$ cat src/rtl/multicycle_control.sv
// Multi-cycle instruction control FSM: accepts an opcode/funct pair, decodes the ALU op,
// sequences ALU start, waits for shift completion, writes back. Optional trapping: CTRL_TRAP_EN.
module multicycle_control #(
  parameter int unsigned OPW  = 6,
  parameter int unsigned FW   = 4,
  parameter int unsigned AOPW = 4,
  parameter int unsigned CNTW = 16
) (
  input  logic            clk,
  input  logic            rst_n,
  input  logic            instr_valid,
  input  logic [OPW-1:0]  opcode,
  input  logic [FW-1:0]   funct,
  input  logic            alu_done,
  output logic            instr_ready,
  output logic [AOPW-1:0] alu_op,
  output logic            alu_start,
  output logic            reg_we,
  output logic            busy,
  output logic [CNTW-1:0] retired,
  output logic            illegal
);

  localparam int unsigned     LastFunct = 8;
  localparam logic [AOPW-1:0] AluNop    = '1;
  localparam logic [AOPW-1:0] AluSla    = AOPW'(6);
  localparam logic [AOPW-1:0] AluSra    = AOPW'(7);
  localparam logic [AOPW-1:0] AluSrl    = AOPW'(8);

`ifdef CTRL_TRAP_EN
  typedef enum logic [2:0] {S_IDLE, S_DECODE, S_EXEC, S_WAIT, S_WB, S_TRAP} state_t;
`else
  typedef enum logic [2:0] {S_IDLE, S_DECODE, S_EXEC, S_WAIT, S_WB} state_t;
`endif

  state_t          r_state;
  state_t          w_state_nxt;
  logic [OPW-1:0]  r_opcode;
  logic [FW-1:0]   r_funct;
  logic [AOPW-1:0] r_alu_op;
  logic [AOPW-1:0] w_alu_op_nxt;
  logic            r_instr_ready;
  logic            r_alu_start;
  logic            r_reg_we;
  logic            r_busy;
  logic [CNTW-1:0] r_retired;
  logic            w_rtype;
  logic            w_legal;
  logic            w_is_shift;

  // Next-state and decode
  always_comb begin
    w_state_nxt  = r_state;
    w_alu_op_nxt = r_alu_op;
    w_rtype      = (r_opcode == '0);
    w_legal      = w_rtype && (32'(r_funct) <= LastFunct);
    w_is_shift   = (r_alu_op == AluSla) || (r_alu_op == AluSra) || (r_alu_op == AluSrl);
    case (r_state)
      S_IDLE: begin
        if (instr_valid) w_state_nxt = S_DECODE;
      end
      S_DECODE: begin
        w_alu_op_nxt = w_legal ? AOPW'(r_funct) : AluNop;
        w_state_nxt  = S_EXEC;
`ifdef CTRL_TRAP_EN
        if (w_rtype && !w_legal) w_state_nxt = S_TRAP;
`endif
      end
      S_EXEC: begin
        w_state_nxt = w_is_shift ? S_WAIT : S_WB;
      end
      S_WAIT: begin
        if (alu_done) w_state_nxt = S_WB;
      end
      S_WB: begin
        w_state_nxt = S_IDLE;
      end
`ifdef CTRL_TRAP_EN
      S_TRAP: begin
        w_state_nxt = S_TRAP;
      end
`endif
      default: begin
        w_state_nxt = S_IDLE;
      end
    endcase
  end

  // State and registered outputs; outputs are derived from the next state
  always_ff @(posedge clk or negedge rst_n) begin
    if (!rst_n) begin
      r_state       <= S_IDLE;
      r_opcode      <= '0;
      r_funct       <= '0;
      r_alu_op      <= AluNop;
      r_instr_ready <= 1'b1;
      r_alu_start   <= 1'b0;
      r_reg_we      <= 1'b0;
      r_busy        <= 1'b0;
      r_retired     <= '0;
    end else begin
      r_state <= w_state_nxt;
      if ((r_state == S_IDLE) && instr_valid) begin
        r_opcode <= opcode;
        r_funct  <= funct;
      end
      r_alu_op      <= w_alu_op_nxt;
      r_instr_ready <= (w_state_nxt == S_IDLE);
      r_busy        <= (w_state_nxt != S_IDLE);
      r_alu_start   <= (w_state_nxt == S_EXEC);
      r_reg_we      <= (w_state_nxt == S_WB) && (w_alu_op_nxt != AluNop);
      if ((r_state == S_WB) && r_reg_we) r_retired <= r_retired + CNTW'(1);
    end
  end

`ifdef CTRL_TRAP_EN
  logic r_illegal;

  // Sticky until reset
  always_ff @(posedge clk or negedge rst_n) begin
    if (!rst_n) begin
      r_illegal <= 1'b0;
    end else if (w_state_nxt == S_TRAP) begin
      r_illegal <= 1'b1;
    end
  end

  assign illegal = r_illegal;
`else
  assign illegal = 1'b0;
`endif

  assign instr_ready = r_instr_ready;
  assign alu_op      = r_alu_op;
  assign alu_start   = r_alu_start;
  assign reg_we      = r_reg_we;
  assign busy        = r_busy;
  assign retired     = r_retired;

endmodule
$ cat config.mk
export PLATFORM = ihp-sg13g2
export DESIGN_NAME = multicycle_control
export DESIGN_NICKNAME = d
export VERILOG_FILES = /design/src/rtl/multicycle_control.sv
export SDC_FILE = /design/constraint.sdc
export NUM_CORES = 1
export LEC_CHECK = 0
export BUFFER_PORTS_ARGS = -buffer_cell sg13g2_buf_1
export CAP_MARGIN = 20
export CELL_PAD_IN_SITES_DETAIL_PLACEMENT = 1
export CELL_PAD_IN_SITES_GLOBAL_PLACEMENT = 1
export CORE_AREA = 18 18 100 103
export CTS_BUF_LIST = sg13g2_buf_4
export CTS_CLUSTER_DIAMETER = 200
export CTS_CLUSTER_SIZE = 4
export DETAILED_ROUTE_END_ITERATION = 8
export DIE_AREA = 0 0 118 121
export GPL_TIMING_DRIVEN = 0
export PLACE_DENSITY = 0.89
export SLEW_MARGIN = 20
export SYNTH_ARGS = -nofsm -noshare
export SYNTH_HDL_FRONTEND = slang
export SYNTH_SLANG_ARGS = --single-unit
$ cat constraint.sdc
create_clock -name clk -period 1.2 [get_ports clk]
set_input_delay 0.24 -clock clk [delete_from_list [all_inputs] [get_ports clk]]
set_output_delay 0.24 -clock clk [all_outputs]
set_load 0.01 [all_outputs]
# --- After elaboration in Yosys (flattened, before gate mapping) ---
# Index checks and enable logic that the tools add are counted.
# Widths: inputs -> output; s select.
op_classes:
  n_mux: 6
  eq_ne: 10
  n_addsub: 1
  n_reduce_logical: 10
  n_lt_le_gt_ge: 1
ops:
  columns: ["op", "count"]
  rows:
  - ["$add 16x1->16 const B", 1]
  - ["$pmux 3 s4", 1]
  - ["$eq 3x2->1 const B", 3]
  - ["$mux 3", 3]
  - ["$eq 4x3->1 const B", 2]
  - ["$mux 4", 2]
  - ["$eq 3x3->1 const B", 2]
  - ["$logic_not 3->1", 2]
  - ["$logic_not 6->1", 1]
  - ["$eq 4x4->1 const B", 1]
  - ["$le 4x4->1 const B", 1]
  - ["$logic_and 1x1->1", 4]
  - ["$ne 4x4->1 const B", 1]
  - ["$eq 3x1->1 const B", 1]
  - ["$reduce_bool 3->1", 1]
  - ["$logic_or 1x1->1", 2]
word_totals:
  input_bits: 14
  reg_bits: 37
  elab_cells: 37
  output_inout_bits: 25

# --- Longest topological paths before layout ---
# Gate-level depths: netlist of the first run.
logic_depth:
  word_depth: 7
  depth_mapped: 5
  depth_no_buf: 4

# --- Worst setup path after synthesis of the first run ---
# Ideal clock, no wire load.
synth_timing:
  path_type: "register to register"
  from: "register r_retired[1] (netlist: retired[1])"
  to: "register r_retired[10] (netlist: retired[10])"
  arrival_time_ns: 1.000
  path_buffers: 0
  required_ns: 1.077
  slack_ns: 0.077
  setup_ns: 0.123
  synth_period_minus_slack_ns: 1.123
  path_stages_with_launch: 5
  cell_sequence: "dfrbpq_1 > nand4_1 > nor4_2 > nand4_1 > xnor2_1"
synth_via:
  elab_chain_cells: 1
synth_rtl:
  columns: ["element", "line_no", "text"]
  rows:
  - ["start: declaration", "46", "logic [CNTW-1:0] r_retired;"]
  - ["start signal: assignment", "112", "if ((r_state == S_WB) && r_reg_we) r_retired <= r_retired + CNTW'(1);"]
  - ["$add 16x1->16", "112", null]
# Every way passes these cells.
# A chain may end at the register's enable or synchronous reset.

# --- Final worst setup path of the first run ---
layout_timing:
  from: "register r_retired[0] (netlist: retired[0])"
  to: "register r_retired[10] (netlist: retired[10])"
# The elaborated chain is that of the path after synthesis.

==> results.sh, run 1 <==
export IMPL_status="finished, final reports clean"
export IMPL_synthXorXnorAreaFrac_pct=8.01
export IMPL_post_route_cell_area_um2=3420
export IMPL_setup_viol=0
export IMPL_initial_core_util_pct=42.7
export IMPL_hold_buffers=0
export IMPL_synth_mux_area_fraction_pct=6.88
export IMPL_grt_start_max_net_pins=9
export IMPL_synth_compound_area_share_pct=3.07
export IMPL_grt_total_usage_pct=5.61
export IMPL_hold_path_end="r_funct[2]$_DFFE_PN0P_"
export IMPL_required_ps=1310
export IMPL_synth_comb_area_leader="simple AND/OR/NAND/NOR gates"
export IMPL_yosysSeqAreaShare_pct=62.5
export IMPL_die_y_um=121
export IMPL_die_w_um=118
export IMPL_path_clk_slew_ps=40
export IMPL_yosysMostFrequentCell="dfrbpq_1"
export IMPL_diodes=0
export IMPL_r2r_start="retired[0]$_DFFE_PN0P_"
export IMPL_ys_flop_type="dfrbpq_1"
export IMPL_synth_cells=137
export IMPL_cts_num_sinks=37
export IMPL_ys_top_cells_by_area="dfrbpq_1, mux2_1, xnor2_1, nand2_1, o21ai_1"
export IMPL_grt_overflow=0
export IMPL_slew_limit_headroom_pct=90.7
export IMPL_synth_commonest_cells="dfrbpq_1, xnor2_1, nand2_1, mux2_1"
export IMPL_synth_area_um2=2900
export IMPL_rsz0062_at_grt="no"
export IMPL_cts_root_buf="buf_4"
export IMPL_grt_pass1_vias=1223
export IMPL_numPortBuffers=37
export IMPL_crit_arrival_ps=1230
export IMPL_drv_cap=0
export IMPL_drt_iter0_drc=51
export IMPL_ant_nets=0
export IMPL_hold_viol=0
export IMPL_design_die_area_um2=14300
export IMPL_antenna_found_initial=0
export IMPL_p_leak_nw=209
export IMPL_fanout_violations=0
export IMPL_vias=1100
export IMPL_peakVddDrop_mv=12.1
export IMPL_worstMarginPinSlew_ps=234
export IMPL_drcViolationCount=0
export IMPL_rrSetupSlack_ps=80
export IMPL_drive_above_1_share_pct=8.63
export IMPL_synth_top_cell_area_share_pct=62.5
export IMPL_n_tap_cell=0
export IMPL_hold_depth=2
export IMPL_clock_path_buffers=2
export IMPL_fmax_mhz=892
export IMPL_drt_wl_total_mm=5.08
export IMPL_clkLatencyLatePin_ps=230
export IMPL_crit_path_start_kind="flip-flop"
export IMPL_h_tree_depth=3
export IMPL_grt_pass1_wl_mm=8.30
export IMPL_place_area_um2=3230
export IMPL_design_core_area_um2=6790
export IMPL_ys_ff_latch=37
export IMPL_dp_hpwl_mm=3.95
export IMPL_io_pins=39
export IMPL_synth_warnings=1
export IMPL_r2r_end="retired[10]$_DFFE_PN0P_"
export IMPL_period_minus_slack_ps=1120
export IMPL_viasPerCell=5.58
export IMPL_synth_avg_cell_area_um2=21.2
export IMPL_cts_tree="built"
export IMPL_fin_crit_sh_pct=93.4
export IMPL_syn_to_final_growth_pct=17.8
export IMPL_criticalPathCategory="reg2reg"
export IMPL_cts_buffers=9
export IMPL_wl_per_cell_um=25.8
export IMPL_reg2reg_depth=5
export IMPL_synth_nets=151
export IMPL_fin_util_pct=50.3
export IMPL_slew_violations=0
export IMPL_yosys_area_share_simple_pct=17.0
export IMPL_worst_setup_path_end_kind="flip-flop"
export IMPL_place_congestion=0.511
export IMPL_drt_pass1_iterations=4
export IMPL_power_density_nw_per_um2=954
export IMPL_synth_largest_area_cell="dfrbpq_1"
export IMPL_fin_nets=210
export IMPL_min_from="funct[2]"
export IMPL_fin_skew_ps=2.66
export IMPL_crit_fanout=8
export IMPL_rows=22
export IMPL_synth_cell_types=25
export IMPL_hold_path_class="in2reg"
[flip-flops by register name (all words and copies together), names as in the netlist]
register,flops
alu_op,4
alu_start,1
busy,1
instr_ready,1
r_funct,4
r_opcode,6
r_state,3
reg_we,1
retired,16
[placed cells by master, fill, tap and decap left out]
cell / synthesis / routed
buf_1: 2 / 48
dfrbpq_1: 37 / 33
xnor2_1: 13 / 13
buf_4: 1 / 12
nand2_1: 12 / 12
mux2_1: 11 / 11
inv_1: 7 / 10
o21ai_1: 7 / 7
nor2_1: 6 / 6
nand3_1: 6 / 6
nor2b_1: 5 / 5
and2_1: 5 / 5
nand4_1: 5 / 5
nand2b_1: 4 / 4
dfrbpq_2: 0 / 4
xor2_1: 3 / 3
nor4_1: 2 / 2
or3_1: 2 / 2
nor3_1: 2 / 2
or2_1: 1 / 1
or4_1: 1 / 1
a22oi_1: 1 / 1
a221oi_1: 1 / 1
nor4_2: 1 / 1
and4_1: 1 / 1
tielo: 1 / 1
[logic make-up (layout without fill, tap and decap cells)]
| family | Yosys count | in the layout |
|---|---|---|
| simple gates | 53 | 53 |
| mux | 11 | 11 |
| flops | 37 | 37 |
| other cells | 1 | 1 |
| compound gates | 9 | 9 |
| buf+inv | 10 | 70 |
| xor+xnor | 16 | 16 |
[repair_timing]
| item | CTS | global route |
|---|---|---|
| setup buffers | 0 | 2 |
| resized for setup | 2 | 6 |
| setup endpoints to repair | 13 | 14 |
| cloned | 0 | 0 |
| pin swaps | 0 | 2 |
[where the power goes]
part	switching (W)	internal, W	total (W)
Sequential	0.000138	0.00206	0.00220
Clock	0.000277	0.000282	0.000559
Combinational	0.000218	0.000284	0.000502
[final cells by class]
class | instances | area (µm²)
inverters | 7 | 38.1
plain buffers | 3 | 29.0
repair buffers | 48 | 363
fillers | 455 | 3370
clock inverters | 3 | 16.3
flip-flops and latches | 37 | 1820
clock buffers | 9 | 131
multi-input cells | 89 | 1010
tie cells | 1 | 7.26
[stage by stage]
stage	setup TNS (ps)	setup WS [ps]	instances	total power (W)	hold slack (ps)
after detailed placement	-115	-44.7	183	0.00271	275
final	0	79.4	197	0.00326	200
after global placement	-5270	-139	174	0.00268	268
after floorplan	0	76.6	137	0.00253	273
after global routing	0	6.66	197	0.00341	184
after CTS	-12.9	-12.9	195	0.00328	193
[metal layers]
metal / wire, µm / vias to the layer above / global-route usage (%)
Metal2: 2780 / 483 / 15.3
Metal4: 25 / 0 / 0
Metal5: 0 / - / 0
Metal1: - / 613 / -
Metal3: 2280 / 4 / 8.17
[worst max path at each step]
stage	start	end	slack (ps)	depth (start not counted)
global placement	rst_n	retired[8]$_DFFE_PN0P_	-140	1
floorplan	retired[1]$_DFFE_PN0P_	retired[10]$_DFFE_PN0P_	80	4
detailed placement	r_state[0]$_DFF_PN0_	retired[10]$_DFFE_PN0P_	-40	6
global route	retired[0]$_DFFE_PN0P_	retired[10]$_DFFE_PN0P_	7	5
finish	retired[0]$_DFFE_PN0P_	retired[10]$_DFFE_PN0P_	80	5
CTS	retired[1]$_DFFE_PN0P_	retired[10]$_DFFE_PN0P_	-10	5
[worst max-delay path, stage by stage, from the launching register on]
cell and delay, ps:
dfrbpq_2 220, nand4_1 180, nor4_2 190, buf_4 160, nand4_1 130, xnor2_1 120
No activity file was read; power rests on OpenSTA's default activity.
==> run 2, diff against run 1 <==
--- a/config.mk
+++ b/config.mk
@@ -8,13 +8,13 @@
 export BUFFER_PORTS_ARGS = -buffer_cell sg13g2_buf_1
 export CAP_MARGIN = 20
 export CELL_PAD_IN_SITES_DETAIL_PLACEMENT = 1
-export CELL_PAD_IN_SITES_GLOBAL_PLACEMENT = 1
-export CORE_AREA = 18 18 100 103
+export CELL_PAD_IN_SITES_GLOBAL_PLACEMENT = 2
+export CORE_AREA = 18 18 107 110
 export CTS_BUF_LIST = sg13g2_buf_4
 export CTS_CLUSTER_DIAMETER = 200
 export CTS_CLUSTER_SIZE = 4
 export DETAILED_ROUTE_END_ITERATION = 8
-export DIE_AREA = 0 0 118 121
+export DIE_AREA = 0 0 125 128
 export GPL_TIMING_DRIVEN = 0
 export PLACE_DENSITY = 0.89
 export SLEW_MARGIN = 20
==> run 2 against run 1 <==
Clock-buffer cell count did not move. Sequential power barely moved. Total power fell by 0.28%. Routed wire length rose by 3.2%. Fmax fell by 0.15%. Sequential cell count did not move. Largest power group unchanged. Highest routed layer unchanged.
==> results.sh, run 2 (synthesis results as in run 1) <==
export IMPL_period_minus_slack_ps=1120
export IMPL_drv_cap=0
export IMPL_power_internal_w=0.00263
export IMPL_metal2Wirelength_mm=2.83
export IMPL_drt_pass1_iterations=4
export IMPL_cts_tree="built"
export IMPL_diodes=0
export IMPL_cts_root_buf="buf_4"
export IMPL_crit_buf_inv=5
export IMPL_grt_overflow=0
export IMPL_grt_total_usage_pct=4.78
export IMPL_hold_buffers=0
export IMPL_r2r_start="retired[0]$_DFFE_PN0P_"
export IMPL_slew_limit_headroom_pct=90.9
export IMPL_cts_num_sinks=37
export IMPL_die_y_um=128
export IMPL_grt_pass1_vias=1219
export IMPL_crit_path_start_kind="flip-flop"
export IMPL_min_from="funct[1]"
export IMPL_holdWs_ps=204
export IMPL_design_die_area_um2=16000
export IMPL_drive_above_1_share_pct=8.61
export IMPL_design_core_area_um2=8010
export IMPL_p_sw_share_pct=19.0
export IMPL_syn_to_final_growth_pct=21.1
export IMPL_layout_commonest_cell="buf_1"
export IMPL_seqPwrFrac_pct=67.5
export IMPL_h_tree_depth=3
export IMPL_die_w_um=125
export IMPL_pre_cts_ws_ps=-102
export IMPL_worst_setup_path_end_kind="flip-flop"
export IMPL_viasPerCell=5.38
export IMPL_io_pins=39
export IMPL_crit_chain="nand4_1 -> buf_1 -> buf_1 -> buf_1 -> buf_1 -> buf_1 -> nor3_2 -> nand2_1 -> xnor2_1"
export IMPL_fin_nets=222
export IMPL_grt_pass1_wl_mm=8.14
export IMPL_vias=1125
export IMPL_rrSetupSlack_ps=80
export IMPL_slew_violations=0
export IMPL_hold_depth=2
export IMPL_cp_slowest_cell="dfrbpq_2"
export IMPL_cpLargestDelayFamily="buffers and inverters"
export IMPL_p_comb_share_pct=15.7
export IMPL_antenna_found_initial=0
export IMPL_ant_nets=0
export IMPL_fin_skew_ps=4.94
export IMPL_worstMarginPinSlew_ps=229
export IMPL_reg2reg_depth=9
export IMPL_numPortBuffers=37
export IMPL_crit_fanout=5
export IMPL_clock_path_buffers=2
export IMPL_setup_tns_ps=0
export IMPL_final_cell_mix="buf_1, dfrbpq_1, xnor2_1"
export IMPL_place_congestion=0.513
export IMPL_initial_core_util_pct=36.2
export IMPL_grt_start_max_net_pins=9
export IMPL_clkLatencyLatePin_ps=220
export IMPL_fin_ws_ps=77.7
export IMPL_hold_path_class="in2reg"
export IMPL_wl_per_cell_um=25.1
export IMPL_n_tap_cell=0
export IMPL_rsz0062_at_grt="yes"
export IMPL_largest_reg_flops=16
export IMPL_drt_iter0_drc=13
export IMPL_setup_viol=0
export IMPL_power_density_nw_per_um2=925
export IMPL_status="finished, final reports clean"
export IMPL_power_total_w=0.00325
export IMPL_peakVddDrop_mv=4.64
export IMPL_hold_viol=0
export IMPL_dp_hpwl_mm=3.95
export IMPL_fanout_violations=0
export IMPL_power_switching_w=0.000618
export IMPL_r2r_end="retired[5]$_DFFE_PN0P_"
export IMPL_hold_path_end="r_funct[1]$_DFFE_PN0P_"
export IMPL_wl_metal4_um=40
export IMPL_cts_buffers=9
export IMPL_clkPwrFrac_pct=16.8
export IMPL_crit_arrival_ps=1230
export IMPL_required_ps=1310
export IMPL_cpMostUsedCell="buf_1"
export IMPL_fin_crit_sh_pct=93.5
export IMPL_criticalPathCategory="reg2reg"
export IMPL_fmax_mhz=891
export IMPL_metal3_length_mm=2.38
export IMPL_rows=24
export IMPL_drcViolationCount=0
export IMPL_fin_util_pct=43.8
export IMPL_drt_wl_total_mm=5.25
export IMPL_slowest_delay_ps=210
export IMPL_path_clk_slew_ps=40
export IMPL_p_leak_nw=280
run 2: final cells by class:
type	count	area, µm²
Fill cell	535	4500
Sequential cell	37	1820
Multi-Input combinational cell	89	1020
Timing Repair Buffer	60	450
Clock buffer	9	131
Inverter	7	38.1
Buffer	3	29.0
Clock inverter	3	16.3
Tie cell	1	7.26
run 2: layer usage:
layer,track usage [%],up-vias,part of all wire [%]
Metal5,0,-,0
Metal4,0,0,0.76
Metal3,7.56,6,45
Metal2,12.2,485,54
Metal1,-,634,-
run 2: metrics by stage:
stage,area [µm²],cells
2_1_floorplan,2900,137
3_3_place_gp,3170,174
3_5_place_dp,3230,183
4_1_cts,3430,201
5_1_grt,3510,209
6_report,3510,209
run 2: power groups by stage:
stage	Sequential [W]	Clock [W]	Combinational [W]
after floorplan	0.00218	0	0.000355
after global placement	0.00221	0	0.000470
after detailed placement	0.00221	0	0.000493
after CTS	0.00220	0.000566	0.000496
after global routing	0.00222	0.000617	0.000566
final	0.00219	0.000546	0.000509
run 2: worst max path at each step:
stage                                       from                 endpoint  slack [ps]  cells past startpoint
after global placement                     rst_n   retired[8]$_DFFE_PN0P_        -170                      1
final                     retired[0]$_DFFE_PN0P_   retired[5]$_DFFE_PN0P_          80                      9
after global routing      retired[0]$_DFFE_PN0P_   retired[5]$_DFFE_PN0P_         -80                      9
after floorplan           retired[1]$_DFFE_PN0P_  retired[10]$_DFFE_PN0P_          80                      4
after detailed placement  retired[0]$_DFFE_PN0P_  retired[10]$_DFFE_PN0P_        -100                      5
after CTS                 retired[0]$_DFFE_PN0P_   retired[5]$_DFFE_PN0P_          20                      8
run 2: what timing repair did:
action / in CTS / in global routing
setup buffers: 6 / 8
setup endpoints to repair: 14 / 14
pin swaps: 1 / 2
gates cloned: 0 / 0
resized for setup: 3 / 6
==> run 3, diff against run 2 <==
--- a/config.mk
+++ b/config.mk
@@ -9,14 +9,14 @@
 export CAP_MARGIN = 20
 export CELL_PAD_IN_SITES_DETAIL_PLACEMENT = 1
 export CELL_PAD_IN_SITES_GLOBAL_PLACEMENT = 2
-export CORE_AREA = 18 18 107 110
+export CORE_AREA = 18 18 104 107
 export CTS_BUF_LIST = sg13g2_buf_4
 export CTS_CLUSTER_DIAMETER = 200
 export CTS_CLUSTER_SIZE = 4
 export DETAILED_ROUTE_END_ITERATION = 8
-export DIE_AREA = 0 0 125 128
+export DIE_AREA = 0 0 122 125
 export GPL_TIMING_DRIVEN = 0
-export PLACE_DENSITY = 0.89
+export PLACE_DENSITY = 0.94
 export SLEW_MARGIN = 20
 export SYNTH_ARGS = -nofsm -noshare
 export SYNTH_HDL_FRONTEND = slang
==> constraint.sdc (replaced) <==
create_clock -name clk -period 1.3 [get_ports clk]
set_input_delay 0.26 -clock clk [delete_from_list [all_inputs] [get_ports clk]]
set_output_delay 0.26 -clock clk [all_outputs]
set_load 0.01 [all_outputs]
==> run 3 against run 2 <==
Clock-buffer cell count stayed put. Worst setup slack better by 13 ps. Sequential power is 8% lower. Sequential share of layout area is 1.7 points higher. Die area is 4.7% lower. Total power is 7.9% lower. Routed wire length is 1.3% lower. Register-to-register slack hardly changed. Critical path depth is 3 lower. Clock skew hardly changed.
==> results.sh, run 3 (synthesis results as in run 1) <==
export IMPL_status="finished, final reports clean"
export IMPL_crit_arrival_ps=1310
export IMPL_syn_to_final_growth_pct=16.7
export IMPL_slew_limit_headroom_pct=90.5
export IMPL_cts_num_sinks=37
export IMPL_required_ps=1400
export IMPL_fanout_violations=0
export IMPL_p_leak_nw=249
export IMPL_die_y_um=125
export IMPL_fin_skew_ps=4.78
export IMPL_cts_root_buf="buf_4"
export IMPL_drive_above_1_share_pct=6.67
export IMPL_metal2Wirelength_mm=2.93
export IMPL_design_core_area_um2=7430
export IMPL_drt_wl_total_mm=5.18
export IMPL_rows=23
export IMPL_hold_viol=0
export IMPL_cts_tree="built"
export IMPL_io_pins=39
export IMPL_metal3_length_mm=2.25
export IMPL_criticalPathCategory="reg2reg"
export IMPL_drcViolationCount=0
export IMPL_diodes=0
export IMPL_vias=1114
export IMPL_largest_reg_flops=16
export IMPL_grt_overflow=0
export IMPL_crit_fanout=8
export IMPL_drt_pass1_iterations=4
export IMPL_grt_pass1_vias=1234
export IMPL_die_w_um=122
export IMPL_pre_cts_ws_ps=55.4
export IMPL_dp_hpwl_mm=4.15
export IMPL_worst_setup_path_end_kind="flip-flop"
export IMPL_wl_metal4_um=8
export IMPL_rsz0062_at_grt="yes"
export IMPL_ant_nets=0
export IMPL_place_congestion=0.489
export IMPL_worstMarginPinSlew_ps=239
export IMPL_power_total_w=0.00299
export IMPL_design_die_area_um2=15300
export IMPL_path_clk_slew_ps=40
export IMPL_grt_start_max_net_pins=9
export IMPL_slew_violations=0
export IMPL_fmax_mhz=827
export IMPL_hold_buffers=0
export IMPL_numPortBuffers=37
export IMPL_power_density_nw_per_um2=884
export IMPL_clkLatencyLatePin_ps=220
export IMPL_fin_nets=208
export IMPL_viasPerCell=5.71
export IMPL_cts_buffers=9
export IMPL_peakVddDrop_mv=5.64
export IMPL_n_tap_cell=0
export IMPL_final_cell_mix="buf_1, dfrbpq_1, xnor2_1"
export IMPL_initial_core_util_pct=39.0
export IMPL_grt_pass1_wl_mm=8.42
export IMPL_rrSetupSlack_ps=90
export IMPL_hold_path_class="in2reg"
export IMPL_grt_total_usage_pct=5.10
export IMPL_period_minus_slack_ps=1210
export IMPL_wl_per_cell_um=26.6
export IMPL_fin_crit_sh_pct=93.0
export IMPL_h_tree_depth=3
export IMPL_antenna_found_initial=0
export IMPL_drt_iter0_drc=63
export IMPL_crit_path_start_kind="flip-flop"
export IMPL_holdWs_ps=220
export IMPL_layout_commonest_cell="buf_1"
export IMPL_clock_path_buffers=2
export IMPL_setup_viol=0
export IMPL_fin_ws_ps=91.1
export IMPL_drv_cap=0
## run 3: cell count changes in the layout (fill, tap and decap cells not counted)
cell,before,now
buf_1,60,46
buf_2,0,2
buf_4,12,10
dfrbpq_1,33,37
dfrbpq_2,4,0
nor3_1,1,2
nor3_2,1,0
## run 3: final cells by class
cell class | count | area (µm²)
Clock inverter | 3 | 16.3
Buffer | 3 | 29.0
Tie cell | 1 | 7.26
Timing Repair Buffer | 46 | 337
Clock buffer | 9 | 131
Inverter | 7 | 38.1
Multi-Input combinational cell | 89 | 1010
Sequential cell | 37 | 1810
Fill cell | 509 | 4040
## run 3: where the power goes
group,switching [W],internal (W)
clock network,0.000259,0.000260
logic,0.000196,0.000255
registers,0.000126,0.00190
total,0.000581,0.00241
## run 3: path summary, 6_finish.rpt
path                       cells past startpoint                 endpoint                     from
setup / recovery                               6  retired[10]$_DFFE_PN0P_     r_state[0]$_DFF_PN0_
hold / removal                                 2   r_funct[3]$_DFFE_PN0P_                 funct[3]
setup reg to reg                               6  retired[10]$_DFFE_PN0P_     r_state[0]$_DFF_PN0_
hold reg to reg                                1  retired[15]$_DFFE_PN0P_  retired[15]$_DFFE_PN0P_
max in group asynchronous                      4   retired[3]$_DFFE_PN0P_                    rst_n
min in group asynchronous                      2   retired[8]$_DFFE_PN0P_                    rst_n
## run 3: timing repair
action                                  in CTS  in global routing
endpoints found under the setup margin       0                 14
resized for setup                            0                  2
setup buffers                                0                  0
## run 3: per-layer routing
metal	vias up	share of wire (%)	track usage, %
Metal3	2	43	7.49
Metal2	505	56	13.5
Metal5	-	0	0
Metal4	0	0.15	0
Metal1	607	-	-
## run 3: worst max-delay path, stage by stage (launching register included)
cell	delay [ps]
dfrbpq_1	230
or2_1	120
buf_4	80
nor4_2	200
buf_2	190
nand4_1	140
xnor2_1	120
## run 3: stage by stage
step | instance area [µm²] | util [%] | setup TNS [ps] | cells
2_1_floorplan | 2900 | - | 0 | 137
3_3_place_gp | 3170 | 42.6 | -1210 | 174
3_5_place_dp | 3230 | 43.5 | 0 | 183
4_1_cts | 3380 | 45.5 | 0 | 195
5_1_grt | 3380 | 45.6 | -25.1 | 195
6_report | 3380 | 45.6 | 0 | 195
